[src/rtl/fv_stream_receiver.sv]
// Edge-PE receiver for the FV stream: filters beats by PE tag, assembles one
// framed packet into a line buffer and holds it until the datapath consumes it.
module fv_stream_receiver #(
    parameter int DATA_W    = 16,
    parameter int TAG_W     = 2,
    parameter int MAX_LINES = 8,
    parameter int IDX_W     = $clog2(MAX_LINES)
) (
    input  logic              clk,
    input  logic              reset,
    input  logic [TAG_W-1:0]  my_tag,
    input  logic              in_valid,
    input  logic              in_sos,
    input  logic              in_eos,
    input  logic [TAG_W-1:0]  in_tag,
    input  logic [DATA_W-1:0] in_data,
    input  logic [IDX_W-1:0]  rd_addr,
    output logic [DATA_W-1:0] rd_data,
    output logic              fv_ready,
    output logic [IDX_W:0]    fv_lines,
    input  logic              consume,
    output logic              busy,
    output logic              err_framing,
    output logic              err_overflow,
    output logic              err_drop,
    input  logic              err_clr,
    output logic [1:0]        fsm_state
);

    localparam logic [1:0] IDLE  = 2'd0;
    localparam logic [1:0] RECV  = 2'd1;
    localparam logic [1:0] READY = 2'd2;

    localparam logic [IDX_W:0] MAX_CNT = (IDX_W + 1)'(MAX_LINES);
    localparam logic [IDX_W:0] ONE     = (IDX_W + 1)'(1);

    logic [DATA_W-1:0] line_mem [MAX_LINES];

    logic [1:0]       state;
    logic [1:0]       nxt_state;
    logic [IDX_W:0]   wr_cnt;
    logic [IDX_W:0]   nxt_cnt;
    logic [IDX_W:0]   nxt_lines;
    logic             match;
    logic             we;
    logic [IDX_W-1:0] waddr;
    logic             set_framing;
    logic             set_overflow;
    logic             set_drop;

    assign match     = in_valid && (in_tag == my_tag);
    assign fv_ready  = (state == READY);
    assign busy      = (state == RECV);
    assign fsm_state = state;

    always_comb begin
        nxt_state    = state;
        nxt_cnt      = wr_cnt;
        nxt_lines    = fv_lines;
        we           = 1'b0;
        waddr        = '0;
        set_framing  = 1'b0;
        set_overflow = 1'b0;
        set_drop     = 1'b0;
        case (state)
            IDLE: begin
                if (match && in_sos) begin
                    we      = 1'b1;
                    nxt_cnt = ONE;
                    if (in_eos) begin
                        nxt_state = READY;
                        nxt_lines = ONE;
                    end else begin
                        nxt_state = RECV;
                    end
                end else if (match) begin
                    set_framing = 1'b1;
                end
            end
            RECV: begin
                if (match && in_sos) begin
                    // A fresh sos mid-packet restarts reception at line 0.
                    set_framing = 1'b1;
                    we          = 1'b1;
                    nxt_cnt     = ONE;
                    if (in_eos) begin
                        nxt_state = READY;
                        nxt_lines = ONE;
                    end
                end else if (match) begin
                    if (wr_cnt < MAX_CNT) begin
                        we      = 1'b1;
                        waddr   = wr_cnt[IDX_W-1:0];
                        nxt_cnt = wr_cnt + ONE;
                    end else begin
                        set_overflow = 1'b1;
                    end
                    if (in_eos) begin
                        nxt_state = READY;
                        nxt_lines = nxt_cnt;
                    end
                end
            end
            READY: begin
                if (consume && match && in_sos) begin
                    we      = 1'b1;
                    nxt_cnt = ONE;
                    if (in_eos) begin
                        nxt_state = READY;
                        nxt_lines = ONE;
                    end else begin
                        nxt_state = RECV;
                        nxt_lines = '0;
                    end
                end else begin
                    if (match) begin
                        set_drop = 1'b1;
                    end
                    if (consume) begin
                        nxt_state = IDLE;
                        nxt_lines = '0;
                    end
                end
            end
            default: begin
                nxt_state = IDLE;
                nxt_cnt   = '0;
                nxt_lines = '0;
            end
        endcase
    end

    always_ff @(posedge clk) begin
        if (we) begin
            line_mem[waddr] <= in_data;
        end
    end

    always_ff @(posedge clk) begin
        if (reset) begin
            state        <= IDLE;
            wr_cnt       <= '0;
            fv_lines     <= '0;
            rd_data      <= '0;
            err_framing  <= 1'b0;
            err_overflow <= 1'b0;
            err_drop     <= 1'b0;
        end else begin
            state    <= nxt_state;
            wr_cnt   <= nxt_cnt;
            fv_lines <= nxt_lines;
            rd_data  <= (fv_ready && ({1'b0, rd_addr} < fv_lines)) ? line_mem[rd_addr] : '0;
            // A new error event in the same cycle as err_clr keeps the flag set.
            err_framing  <= set_framing  | (err_framing  & ~err_clr);
            err_overflow <= set_overflow | (err_overflow & ~err_clr);
            err_drop     <= set_drop     | (err_drop     & ~err_clr);
        end
    end

endmodule

[config.mk]
export PLATFORM = ihp-sg13g2
export DESIGN_NAME = fv_stream_receiver
export DESIGN_NICKNAME = d
export VERILOG_FILES = /design/src/rtl/fv_stream_receiver.sv
export SDC_FILE = /design/constraint.sdc
export NUM_CORES = 1
export LEC_CHECK = 0
export BUFFER_PORTS_ARGS = -buffer_cell sg13g2_buf_2
export CORE_MARGIN = 20
export CORE_UTILIZATION = 30
export DETAILED_ROUTE_END_ITERATION = 12
export GPL_TIMING_DRIVEN = 0
export PLACE_DENSITY = 0.58
export SLEW_MARGIN = 20
export SYNTH_ARGS = -nofsm -noshare
export SYNTH_HDL_FRONTEND = slang
export SYNTH_SLANG_ARGS = --single-unit
[constraint.sdc]
create_clock -name clk -period 2.35 [get_ports clk]
set_input_delay 0.1175 -clock clk [delete_from_list [all_inputs] [get_ports clk]]
set_output_delay 0.1175 -clock clk [all_outputs]
set_load 0.02 [all_outputs]
==> impl_metrics.prom, run 1 <==
# TYPE chip_impl_metric gauge
chip_impl_info{name="start_kind",value="flip-flop"} 1
chip_impl_metric{name="detail_route.first_pass.iterations",unit=""} 4
chip_impl_metric{name="metal3_wirelength",unit="mm"} 11.83
chip_impl_metric{name="grt_pass1_vias",unit=""} 5038
chip_impl_metric{name="synth_top_cell_area_share",unit="%"} 57.81
chip_impl_info{name="cp-end-kind",value="flip-flop"} 1
chip_impl_metric{name="detail-route-antenna-nets",unit=""} 0
chip_impl_metric{name="clock_buffers_created_by_tritoncts",unit=""} 49
chip_impl_metric{name="place.detailed.instances",unit=""} 746
chip_impl_metric{name="final_min_period_over_clock_period",unit="%"} 70.53
chip_impl_metric{name="chipHeight",unit="um"} 250.6
chip_impl_metric{name="timing.hold.ws",unit="ns"} 0.04272
chip_impl_metric{name="antennaDiodeCount",unit=""} 0
chip_impl_metric{name="synth_area_per_cell",unit="sq um"} 25.10
chip_impl_metric{name="report.final.slew_viol_count",unit=""} 0
chip_impl_info{name="path_class",value="flip-flop to flip-flop"} 1
chip_impl_metric{name="drtIter0Drc",unit=""} 133
chip_impl_metric{name="nWellTaps",unit=""} 0
chip_impl_metric{name="placed_area",unit="sq um"} 14940
chip_impl_metric{name="dp.final_hpwl",unit="mm"} 17.54
chip_impl_metric{name="die_w",unit="um"} 250.6
chip_impl_metric{name="rows",unit=""} 55
chip_impl_metric{name="largest_net_degree_at_the_start_of_global_routing",unit=""} 17
chip_impl_metric{name="cts_max_level",unit=""} 5
chip_impl_metric{name="routed_wirelength",unit="mm"} 23.82
chip_impl_metric{name="finalCriticalPeriod",unit="ns"} 1.657
chip_impl_info{name="yosysTopAreaCell",value="sg13g2_dfrbpq_1"} 1
chip_impl_info{name="violations_in_the_final_reports",value="max-fanout violations"} 1
chip_impl_info{name="rsz0062_at_grt",value="no"} 1
chip_impl_metric{name="grt_pass1_wl",unit="mm"} 36.24
chip_impl_metric{name="leakage",unit="nW"} 1805
chip_impl_metric{name="netlist-cell-type-count",unit=""} 32
chip_impl_metric{name="synth.yosys.seq_area_share",unit="%"} 57.81
chip_impl_metric{name="routed_wire_length_per_instance",unit="um"} 29.73
chip_impl_metric{name="tns",unit="ns"} 0
chip_impl_metric{name="yosys_register_bits",unit=""} 157
chip_impl_metric{name="routability_congestion_estimate",unit=""} 0.5140
chip_impl_metric{name="report.final.setup_viol",unit=""} 0
chip_impl_metric{name="die_area",unit="sq um"} 62800
chip_impl_metric{name="grt_overflow",unit=""} 0
chip_impl_metric{name="post-cts-setup-buffers",unit=""} 0
chip_impl_metric{name="start_util",unit="%"} 30.44
chip_impl_metric{name="cp_data_arrival_time",unit="ns"} 1.90
chip_impl_info{name="outcome",value="finished, violations left"} 1
chip_impl_metric{name="top_level_port_count",unit=""} 57
chip_impl_metric{name="synthesis.yosys.warnings",unit=""} 1
chip_impl_metric{name="drive_gt1_share",unit="%"} 13.61
chip_impl_metric{name="instances_no_fill",unit=""} 801
chip_impl_metric{name="clock_latency_at_the_later_pin_of_the_worst_skew_pair",unit="ns"} 0.37
chip_impl_metric{name="power_per_cell_area",unit="nW/um^2"} 423.2
chip_impl_metric{name="final_hold_viol_count",unit=""} 0
chip_impl_metric{name="worst_rel_slew_slack",unit="%"} 79.46
chip_impl_metric{name="drv_fanout",unit=""} 1
chip_impl_metric{name="nets",unit=""} 830
chip_impl_metric{name="worst_path_setup_slack_after_routing",unit="ns"} 0.6926
chip_impl_metric{name="metal2Wirelength",unit="mm"} 11.87
chip_impl_metric{name="initial_antenna_violation_count",unit=""} 0
chip_impl_metric{name="grtUsageTotal",unit="%"} 5.227
chip_impl_metric{name="worst_ir_drop_vdd",unit="uV"} 4365
chip_impl_metric{name="via_per_instance_ratio",unit=""} 5.533
chip_impl_metric{name="max-cap-violations",unit=""} 0
chip_impl_metric{name="design_area",unit="sq um"} 16510
chip_impl_metric{name="post_route_clock_skew",unit="ns"} 0.004863
chip_impl_info{name="worstHoldPathType",value="input port to flip-flop"} 1
chip_impl_metric{name="post_cts.resized_instances",unit=""} 0
chip_impl_metric{name="syn-instance-count",unit=""} 530
chip_impl_metric{name="num_vias",unit=""} 4432
chip_impl_metric{name="drc",unit=""} 0
chip_impl_metric{name="worst-slew-pin-transition",unit="ns"} 0.5150
chip_impl_metric{name="core-area",unit="sq um"} 43710
chip_impl_info{name="cts_tree",value="built"} 1
chip_impl_metric{name="dpl_worst_slack",unit="ns"} 0.5420
chip_impl_info{name="cts_root_buf",value="sg13g2_buf_8"} 1
chip_impl_metric{name="fmaxAchievable",unit="MHz"} 603.3
chip_impl_metric{name="detailroute.wirelength.metal4",unit="um"} 122
chip_impl_metric{name="buffer_ports.inserted",unit=""} 37
chip_impl_metric{name="holdBufCountCts",unit=""} 3
chip_impl_metric{name="worst_ep_required_time",unit="ns"} 2.59
chip_impl_metric{name="area.growth.synth_to_final",unit="%"} 24.08
chip_impl_metric{name="timing.critical_path.fanout_max",unit=""} 8
chip_impl_metric{name="clk_buf_depth",unit=""} 3
chip_impl_info{name="yosys-top-cells-area",value="sg13g2_dfrbpq_1 (58%), sg13g2_mux2_1 (17%), sg13g2_mux4_1 (9.2%), sg13g2_a21oi_1 (2.0%), sg13g2_buf_1 (2.0%)"} 1
chip_impl_metric{name="clock-sinks",unit=""} 157
chip_impl_metric{name="clock_input_transition_at_the_sequential_cells_of_the_worst_setup_and_hold_paths",unit="ns"} 0.03
chip_impl_metric{name="synthesis.area",unit="sq um"} 13300
chip_impl_info{name="final_cell_mix",value="sg13g2_dfrbpq_1 (157), sg13g2_tiehi (157), sg13g2_mux2_1 (128)"} 1
-- cell type report --
cell class              count  area (sq um)
fillers                  2655         27200
plain buffers              56         624.2
flip-flops and latches    157          7691
tie cells                 157          1139
multi-input cells         306          4926
inverters                  10         56.25
clock inverters             3         16.33
clock buffers              49          1504
repair buffers             63         551.6
-- through the flow --
stage | util (%) | power [mW]
floorplan | - | 4.024
global placement | 33.80 | 4.087
detailed placement | 34.18 | 4.096
finish | 37.77 | 6.986
CTS | 37.77 | 7.024
global route | 37.77 | 7.187
-- flip-flops by register name, indices dropped and copies added (netlist names) --
| register | flops |
|---|---|
| rd_data | 16 |
| err_framing | 1 |
| fv_lines | 4 |
| wr_cnt | 4 |
| err_drop | 1 |
| line_mem | 128 |
| fsm_state | 2 |
| err_overflow | 1 |
-- path summary, 6_finish.rpt --
kind,slack [ns],end,cells after the start,startpoint
worst max-delay path,0.69,line_mem[0][11],9,fsm_state[1]
worst min-delay path,0.04,line_mem[7][11],2,in_data[11]
worst max register to register,0.69,line_mem[0][11],9,fsm_state[1]
worst min register to register,0.31,line_mem[4][12],1,line_mem[4][12]
-- cells by family after synthesis --
kind of cell              count (synthesis)  share of synthesized area [%]
AOI/OAI and AO/OA                        50                          3.721
xor gates and xnor gates                  6                         0.6546
other                                     1                        0.05455
buffers and inverters                    66                          5.114
and+or+nand+nor                          90                          6.028
muxes                                   160                          26.62
DFF                                     157                          57.81
-- cells in the mapped netlist (all sizes together) --
library cell    n
dfrbpq        157
mux2          128
buf            56
mux4           32
a21oi          30
nor2           26
nor2b          19
nand2          11
inv            10
a22oi           8
nand3           7
nand2b          6
o21ai           6
and2            4
nand3b          4
nor3            4
or2             4
xor2            4
a21o            3
a221oi          3
nor4            3
xnor2           2
and4            1
nand4           1
tiehi           1
-- report_power, final --
part | switching [mW] | internal, mW
registers | 0.0294 | 3.74
logic | 0.137 | 0.158
clock network | 0.895 | 2.02
total | 1.06 | 5.92
-- per-layer routing --
| metal | track usage [%] | share of wire (%) | vias to the layer above |
|---|---|---|---|
| Metal4 | 0 | 0.51 | 0 |
| Metal1 | - | - | 2435 |
| Metal3 | 9.476 | 50 | 21 |
| Metal5 | 0 | 0 | - |
| Metal2 | 11.61 | 50 | 1976 |
-- worst max-delay path, cell delays in order (launching register included) --
cell and delay, ns:
sg13g2_dfrbpq_1 0.19, sg13g2_buf_1 0.09, sg13g2_buf_1 0.15, sg13g2_nand2b_1 0.11, sg13g2_and2_1 0.09, sg13g2_a21oi_1 0.08, sg13g2_buf_2 0.19, sg13g2_buf_4 0.15
sg13g2_buf_1 0.27, sg13g2_mux2_1 0.23
Note: power is estimated with default switching activity, not from simulation.
==> run 2, diff against run 1 <==
--- a/config.mk
+++ b/config.mk
@@ -10,7 +10,7 @@
 export CORE_UTILIZATION = 30
 export DETAILED_ROUTE_END_ITERATION = 12
 export GPL_TIMING_DRIVEN = 0
-export PLACE_DENSITY = 0.58
+export PLACE_DENSITY = 0.6
 export SLEW_MARGIN = 20
 export SYNTH_ARGS = -nofsm -noshare
 export SYNTH_HDL_FRONTEND = slang
==> constraint.sdc (replaced) <==
create_clock -name clk -period 1.5 [get_ports clk]
set_input_delay 0.075 -clock clk [delete_from_list [all_inputs] [get_ports clk]]
set_output_delay 0.075 -clock clk [all_outputs]
set_load 0.02 [all_outputs]
==> impl_metrics.prom, run 2 (synthesis results as in run 1) <==
# TYPE chip_impl_metric gauge
chip_impl_metric{name="worst-r2r-setup-slack",unit="ns"} 0.12
chip_impl_metric{name="worst_path_largest_cell_delay",unit="ns"} 0.20
chip_impl_metric{name="drc",unit=""} 0
chip_impl_metric{name="place.detailed.instances",unit=""} 746
chip_impl_metric{name="worst_ep_required_time",unit="ns"} 1.75
chip_impl_metric{name="multi_input_comb_area",unit="sq um"} 4946
chip_impl_metric{name="clk_buf_depth",unit=""} 3
chip_impl_metric{name="detail_route.first_pass.iterations",unit=""} 4
chip_impl_metric{name="fmaxAchievable",unit="MHz"} 724.4
chip_impl_metric{name="final_min_period_over_clock_period",unit="%"} 92.04
chip_impl_metric{name="final_hold_viol_count",unit=""} 0
chip_impl_info{name="start_kind",value="flip-flop"} 1
chip_impl_info{name="outcome",value="finished, violations left"} 1
chip_impl_info{name="cts_tree",value="built"} 1
chip_impl_info{name="critical-path-slowest-cell",value="sg13g2_nand3b_1"} 1
chip_impl_info{name="critical-path-top-cell-by-count",value="sg13g2_buf_4"} 1
chip_impl_metric{name="clock_input_transition_at_the_sequential_cells_of_the_worst_setup_and_hold_paths",unit="ns"} 0.03
chip_impl_info{name="reg.largest.list",value="line_mem (128), rd_data (16)"} 1
chip_impl_metric{name="largest_net_degree_at_the_start_of_global_routing",unit=""} 17
chip_impl_metric{name="antennaDiodeCount",unit=""} 0
chip_impl_metric{name="metal2Wirelength",unit="mm"} 12.42
chip_impl_metric{name="top_level_port_count",unit=""} 57
chip_impl_info{name="path_delay_family",value="buffers and inverters"} 1
chip_impl_metric{name="rows",unit=""} 55
chip_impl_metric{name="max-cap-violations",unit=""} 0
chip_impl_metric{name="layout.filler_cells",unit=""} 2634
chip_impl_metric{name="grt_pass1_wl",unit="mm"} 37.48
chip_impl_metric{name="drv_fanout",unit=""} 1
chip_impl_metric{name="finalCriticalPeriod",unit="ns"} 1.381
chip_impl_info{name="cts_root_buf",value="sg13g2_buf_8"} 1
chip_impl_metric{name="clock_latency_at_the_later_pin_of_the_worst_skew_pair",unit="ns"} 0.37
chip_impl_metric{name="start_util",unit="%"} 30.44
chip_impl_metric{name="power_per_cell_area",unit="nW/um^2"} 651.2
chip_impl_metric{name="area.growth.synth_to_final",unit="%"} 26.66
chip_impl_metric{name="timing.critical_path.fanout_max",unit=""} 8
chip_impl_metric{name="report.final.slew_viol_count",unit=""} 0
chip_impl_metric{name="cp_data_arrival_time",unit="ns"} 1.63
chip_impl_metric{name="core-area",unit="sq um"} 43710
chip_impl_metric{name="placed_area",unit="sq um"} 14940
chip_impl_metric{name="design_area",unit="sq um"} 16850
chip_impl_metric{name="routed_wire_length_per_instance",unit="um"} 29.87
chip_impl_metric{name="report.final.setup_viol",unit=""} 0
chip_impl_metric{name="clock_buffers_created_by_tritoncts",unit=""} 49
chip_impl_info{name="final_cell_mix",value="sg13g2_dfrbpq_1 (157), sg13g2_tiehi (157), sg13g2_mux2_1 (128)"} 1
chip_impl_metric{name="buffer_ports.inserted",unit=""} 37
chip_impl_metric{name="tns",unit="ns"} 0
chip_impl_metric{name="routed_wirelength",unit="mm"} 24.43
chip_impl_metric{name="post_route_clock_skew",unit="ns"} 0.004253
chip_impl_metric{name="grt_overflow",unit=""} 0
chip_impl_metric{name="worst-slew-pin-transition",unit="ns"} 0.4966
chip_impl_metric{name="worst-path-buf-inv",unit=""} 4
chip_impl_info{name="violations_in_the_final_reports",value="max-fanout violations"} 1
chip_impl_metric{name="num_vias",unit=""} 4525
chip_impl_metric{name="die_area",unit="sq um"} 62800
chip_impl_metric{name="nets",unit=""} 847
chip_impl_metric{name="initial_antenna_violation_count",unit=""} 0
chip_impl_metric{name="dp.final_hpwl",unit="mm"} 17.94
chip_impl_metric{name="clock-sinks",unit=""} 157
chip_impl_metric{name="chipHeight",unit="um"} 250.6
chip_impl_metric{name="drtIter0Drc",unit=""} 151
chip_impl_info{name="path_class",value="flip-flop to flip-flop"} 1
chip_impl_metric{name="metal3_wirelength",unit="mm"} 11.93
chip_impl_metric{name="largest_reg_flops",unit=""} 128
chip_impl_metric{name="worst_rel_slew_slack",unit="%"} 80.19
chip_impl_metric{name="nWellTaps",unit=""} 0
chip_impl_info{name="registers.top_by_ff_count",value="line_mem"} 1
chip_impl_metric{name="die_w",unit="um"} 250.6
chip_impl_info{name="worstPathCellList",value="buf_1 > nand3b_1 > nor3_1 > buf_4 > buf_8 > buf_4 > mux2_1"} 1
chip_impl_info{name="worstHoldPathType",value="input port to flip-flop"} 1
chip_impl_metric{name="area.sequential",unit="sq um"} 7691
chip_impl_metric{name="total_power",unit="mW"} 10.97
chip_impl_metric{name="detailroute.wirelength.metal4",unit="um"} 86
chip_impl_metric{name="grt_pass1_vias",unit=""} 5142
chip_impl_metric{name="instances_no_fill",unit=""} 818
chip_impl_metric{name="drive_gt1_share",unit="%"} 15.28
chip_impl_metric{name="worst_ir_drop_vdd",unit="uV"} 10940
chip_impl_metric{name="grtUsageTotal",unit="%"} 5.412
chip_impl_metric{name="leakage",unit="nW"} 1789
chip_impl_metric{name="via_per_instance_ratio",unit=""} 5.532
chip_impl_info{name="cp-end-kind",value="flip-flop"} 1
chip_impl_metric{name="detail-route-antenna-nets",unit=""} 0
chip_impl_metric{name="routability_congestion_estimate",unit=""} 0.5212
chip_impl_metric{name="cts_max_level",unit=""} 5
-- run 2: power by group --
group,internal (mW),switching [mW],total [mW]
registers,5.87,0.0459,5.91
clock network,3.17,1.40,4.57
logic,0.271,0.224,0.495
-- run 2: final timing paths --
kind	startpoint	endpoint	cells past startpoint
setup reg to reg	wr_cnt[1]	line_mem[3][14]	7
hold / removal	in_data[10]	line_mem[4][10]	2
hold reg to reg	line_mem[7][7]	line_mem[7][7]	1
setup / recovery	wr_cnt[1]	line_mem[3][14]	7
-- run 2: metrics by stage --
stage	setup slack [ns]	hold WS (ns)	utilization (%)
6_report	0.1195	0.01392	38.56
5_1_grt	-0.01035	0.006690	38.56
4_1_cts	0.02861	0.0002160	38.43
3_5_place_dp	-0.2509	0.2384	34.18
3_3_place_gp	0.05577	0.2403	33.80
2_1_floorplan	0.2772	0.1277	-
-- run 2: timing repair --
item                       CTS  global route
hold buffers                17             0
setup buffers                0             3
hold endpoints to repair    77             0
pin swaps                    0             1
resized for setup           16             9
setup endpoints to repair   64            72
-- run 2: layout make-up --
class / instances / share of cell area (%)
buffer: 56 / 3.801
clock buffer: 49 / 8.926
clock inverter: 3 / 0.09690
inverter: 10 / 0.3553
multi-input combinational: 306 / 29.35
sequential: 157 / 45.64
tie: 157 / 6.761
timing repair buffer: 80 / 5.071
-- run 2: routing by layer --
layer	track usage, %	part of all wire (%)
Metal5	0	0.0082
Metal4	0	0.35
Metal3	9.657	49
Metal2	12.22	51
==> run 3, diff against run 2 <==
--- a/config.mk
+++ b/config.mk
@@ -5,13 +5,14 @@
 export SDC_FILE = /design/constraint.sdc
 export NUM_CORES = 1
 export LEC_CHECK = 0
-export BUFFER_PORTS_ARGS = -buffer_cell sg13g2_buf_2
 export CORE_MARGIN = 20
 export CORE_UTILIZATION = 30
 export DETAILED_ROUTE_END_ITERATION = 12
+export DONT_BUFFER_PORTS = 1
 export GPL_TIMING_DRIVEN = 0
-export PLACE_DENSITY = 0.6
+export PLACE_DENSITY = 0.58
 export SLEW_MARGIN = 20
 export SYNTH_ARGS = -nofsm -noshare
 export SYNTH_HDL_FRONTEND = slang
 export SYNTH_SLANG_ARGS = --single-unit
+export TNS_END_PERCENT = 100
==> impl_metrics.prom, run 3 (synthesis results as in run 1) <==
# TYPE chip_impl_metric gauge
chip_impl_metric{name="dp.final_hpwl",unit="mm"} 17.41
chip_impl_metric{name="drive_gt1_share",unit="%"} 11.59
chip_impl_metric{name="worst_path_setup_slack_after_routing",unit="ns"} 0.09190
chip_impl_metric{name="via_per_instance_ratio",unit=""} 5.617
chip_impl_metric{name="drc",unit=""} 0
chip_impl_metric{name="clock_latency_at_the_later_pin_of_the_worst_skew_pair",unit="ns"} 0.37
chip_impl_info{name="timing.rr.start",value="fsm_state[1]"} 1
chip_impl_info{name="rsz0062_at_grt",value="no"} 1
chip_impl_metric{name="core-area",unit="sq um"} 43710
chip_impl_metric{name="report.final.setup_viol",unit=""} 0
chip_impl_metric{name="rows",unit=""} 55
chip_impl_info{name="start_kind",value="flip-flop"} 1
chip_impl_metric{name="clock_buffers_created_by_tritoncts",unit=""} 49
chip_impl_metric{name="grt_pass1_vias",unit=""} 4916
chip_impl_metric{name="worst-path-buf-inv",unit=""} 5
chip_impl_metric{name="start_util",unit="%"} 30.44
chip_impl_metric{name="top_level_port_count",unit=""} 57
chip_impl_metric{name="layout.filler_cells",unit=""} 2603
chip_impl_metric{name="grtUsageTotal",unit="%"} 5.248
chip_impl_info{name="worstHoldPathType",value="input port to flip-flop"} 1
chip_impl_info{name="registers.top_by_ff_count",value="line_mem"} 1
chip_impl_metric{name="clock_input_transition_at_the_sequential_cells_of_the_worst_setup_and_hold_paths",unit="ns"} 0.03
chip_impl_metric{name="design_area",unit="sq um"} 16590
chip_impl_metric{name="finalCriticalPeriod",unit="ns"} 1.408
chip_impl_info{name="cp-end-kind",value="flip-flop"} 1
chip_impl_metric{name="worst_path_largest_cell_delay",unit="ns"} 0.22
chip_impl_info{name="critical-path-slowest-cell",value="sg13g2_dfrbpq_2"} 1
chip_impl_info{name="hp-start",value="in_data[13]"} 1
chip_impl_metric{name="post_route_clock_skew",unit="ns"} 0.008575
chip_impl_metric{name="drv_fanout",unit=""} 1
chip_impl_metric{name="area.growth.synth_to_final",unit="%"} 24.70
chip_impl_metric{name="cp_data_arrival_time",unit="ns"} 1.65
chip_impl_metric{name="worst_rel_slew_slack",unit="%"} 80.08
chip_impl_metric{name="nets",unit=""} 814
chip_impl_metric{name="routed_wire_length_per_instance",unit="um"} 30.61
chip_impl_info{name="cts_root_buf",value="sg13g2_buf_8"} 1
chip_impl_metric{name="leakage",unit="nW"} 1810
chip_impl_metric{name="total_power",unit="mW"} 10.97
chip_impl_metric{name="cts_max_level",unit=""} 5
chip_impl_info{name="worstPathCellList",value="buf_1 > buf_2 > nand2b_1 > and2_1 > a21oi_2 > buf_8 > buf_4 > buf_4 > mux2_1"} 1
chip_impl_info{name="path_delay_family",value="buffers and inverters"} 1
chip_impl_info{name="path_class",value="flip-flop to flip-flop"} 1
chip_impl_info{name="cts_tree",value="built"} 1
chip_impl_metric{name="detail-route-antenna-nets",unit=""} 0
chip_impl_metric{name="worst_ep_required_time",unit="ns"} 1.74
chip_impl_info{name="violations_in_the_final_reports",value="max-fanout violations"} 1
chip_impl_info{name="outcome",value="finished, violations left"} 1
chip_impl_metric{name="drtIter0Drc",unit=""} 150
chip_impl_metric{name="detail_route.first_pass.iterations",unit=""} 4
chip_impl_metric{name="largest_reg_flops",unit=""} 128
chip_impl_metric{name="worst_ir_drop_vdd",unit="uV"} 7731
chip_impl_metric{name="final_hold_viol_count",unit=""} 0
chip_impl_metric{name="routability_congestion_estimate",unit=""} 0.5177
chip_impl_metric{name="chipHeight",unit="um"} 250.6
chip_impl_metric{name="nWellTaps",unit=""} 0
chip_impl_metric{name="place.detailed.instances",unit=""} 709
chip_impl_metric{name="instances_no_fill",unit=""} 785
chip_impl_metric{name="final_min_period_over_clock_period",unit="%"} 93.87
chip_impl_metric{name="initial_antenna_violation_count",unit=""} 0
chip_impl_metric{name="grt_pass1_wl",unit="mm"} 36.15
chip_impl_metric{name="buffer_ports.inserted",unit=""} 0
chip_impl_info{name="critical-path-top-cell-by-count",value="sg13g2_buf_4"} 1
chip_impl_metric{name="power_per_cell_area",unit="nW/um^2"} 661.3
chip_impl_metric{name="routed_wirelength",unit="mm"} 24.03
chip_impl_metric{name="placed_area",unit="sq um"} 14600
chip_impl_metric{name="report.final.slew_viol_count",unit=""} 0
chip_impl_metric{name="grt_overflow",unit=""} 0
chip_impl_metric{name="die_w",unit="um"} 250.6
chip_impl_metric{name="dpl_worst_slack",unit="ns"} -0.3198
chip_impl_metric{name="max-cap-violations",unit=""} 0
chip_impl_metric{name="largest_net_degree_at_the_start_of_global_routing",unit=""} 17
chip_impl_metric{name="fmaxAchievable",unit="MHz"} 710.2
chip_impl_metric{name="num_vias",unit=""} 4409
chip_impl_metric{name="die_area",unit="sq um"} 62800
chip_impl_metric{name="worst-slew-pin-transition",unit="ns"} 0.4994
chip_impl_info{name="reg.largest.list",value="line_mem (128), rd_data (16)"} 1
chip_impl_metric{name="antennaDiodeCount",unit=""} 0
chip_impl_metric{name="timing.critical_path.fanout_max",unit=""} 8
chip_impl_info{name="final_common_cell",value="sg13g2_tiehi"} 1
chip_impl_info{name="timing.critical_path.from",value="fsm_state[1]"} 1
chip_impl_metric{name="clock-sinks",unit=""} 157
chip_impl_metric{name="clk_buf_depth",unit=""} 3
chip_impl_info{name="final_cell_mix",value="sg13g2_tiehi (157), sg13g2_dfrbpq_1 (155), sg13g2_mux2_1 (128)"} 1
==> run 3: changes by cell type in the layout (fill, tap and decap cells not counted), moves of 2 or more <==
cell / previous run / this run
sg13g2_dlygate4sd3_1: 17 / 19
sg13g2_buf_2: 47 / 8
sg13g2_dfrbpq_2: 0 / 2
sg13g2_dfrbpq_1: 157 / 155
sg13g2_buf_1: 51 / 53
==> run 3: per-layer routing <==
| metal | vias to the layer above | track usage, % | routed length (um) |
|---|---|---|---|
| Metal1 | 2409 | - | - |
| Metal2 | 1976 | 11.42 | 11580 |
| Metal4 | 0 | 0 | 208 |
| Metal5 | - | 0 | 0 |
| Metal3 | 24 | 9.701 | 12240 |
==> run 3: power by group <==
part	switching (mW)	internal [mW]	total [mW]
sequential	0.0475	5.87	5.91
clock	1.41	3.16	4.58
combinational	0.217	0.265	0.481
total	1.67	9.30	11.0
==> run 3: path summary, 6_finish.rpt <==
kind         cells past startpoint         endpoint  slack [ns]
max                              9  line_mem[0][14]        0.09
min                              2  line_mem[7][13]       0.009
max reg2reg                      9  line_mem[0][14]        0.09
min reg2reg                      1  line_mem[4][12]        0.31
==> run 3: cell type report <==
type / instances / area (sq um) / share of cell area [%]
flip-flops and latches: 157 / 7695 / 46.38
multi-input cells: 306 / 4948 / 29.82
clock buffers: 49 / 1504 / 9.066
tie cells: 157 / 1139 / 6.868
plain buffers: 56 / 656.8 / 3.959
repair buffers: 47 / 569.7 / 3.434
inverters: 10 / 61.69 / 0.3718
clock inverters: 3 / 16.33 / 0.09843
==> run 3: worst register-to-register path, stage delays in order, from the launching register on <==
cell	delay [ns]
sg13g2_dfrbpq_2	0.22
sg13g2_buf_1	0.10
sg13g2_buf_2	0.13
sg13g2_nand2b_1	0.09
sg13g2_and2_1	0.09
sg13g2_a21oi_2	0.09
sg13g2_buf_8	0.12
sg13g2_buf_4	0.11
sg13g2_buf_4	0.15
sg13g2_mux2_1	0.19
==> run 3: what timing repair did <==
item / in CTS / in global routing
hold buffers: 17 / 2
resized for setup: 21 / 10
endpoints found under the setup margin: 72 / 69
hold endpoints to repair: 61 / 3
setup buffers: 0 / 5
==> run 3: metrics by stage <==
step                util, %  hold WS [ns]  TNS (ns)
floorplan                 -        0.1277         0
global placement      33.03        0.1351   -0.6731
detailed placement    33.41        0.1351    -14.51
CTS                   37.69     0.0004519         0
global route          37.96      0.009023         0
finish                37.96      0.008631         0
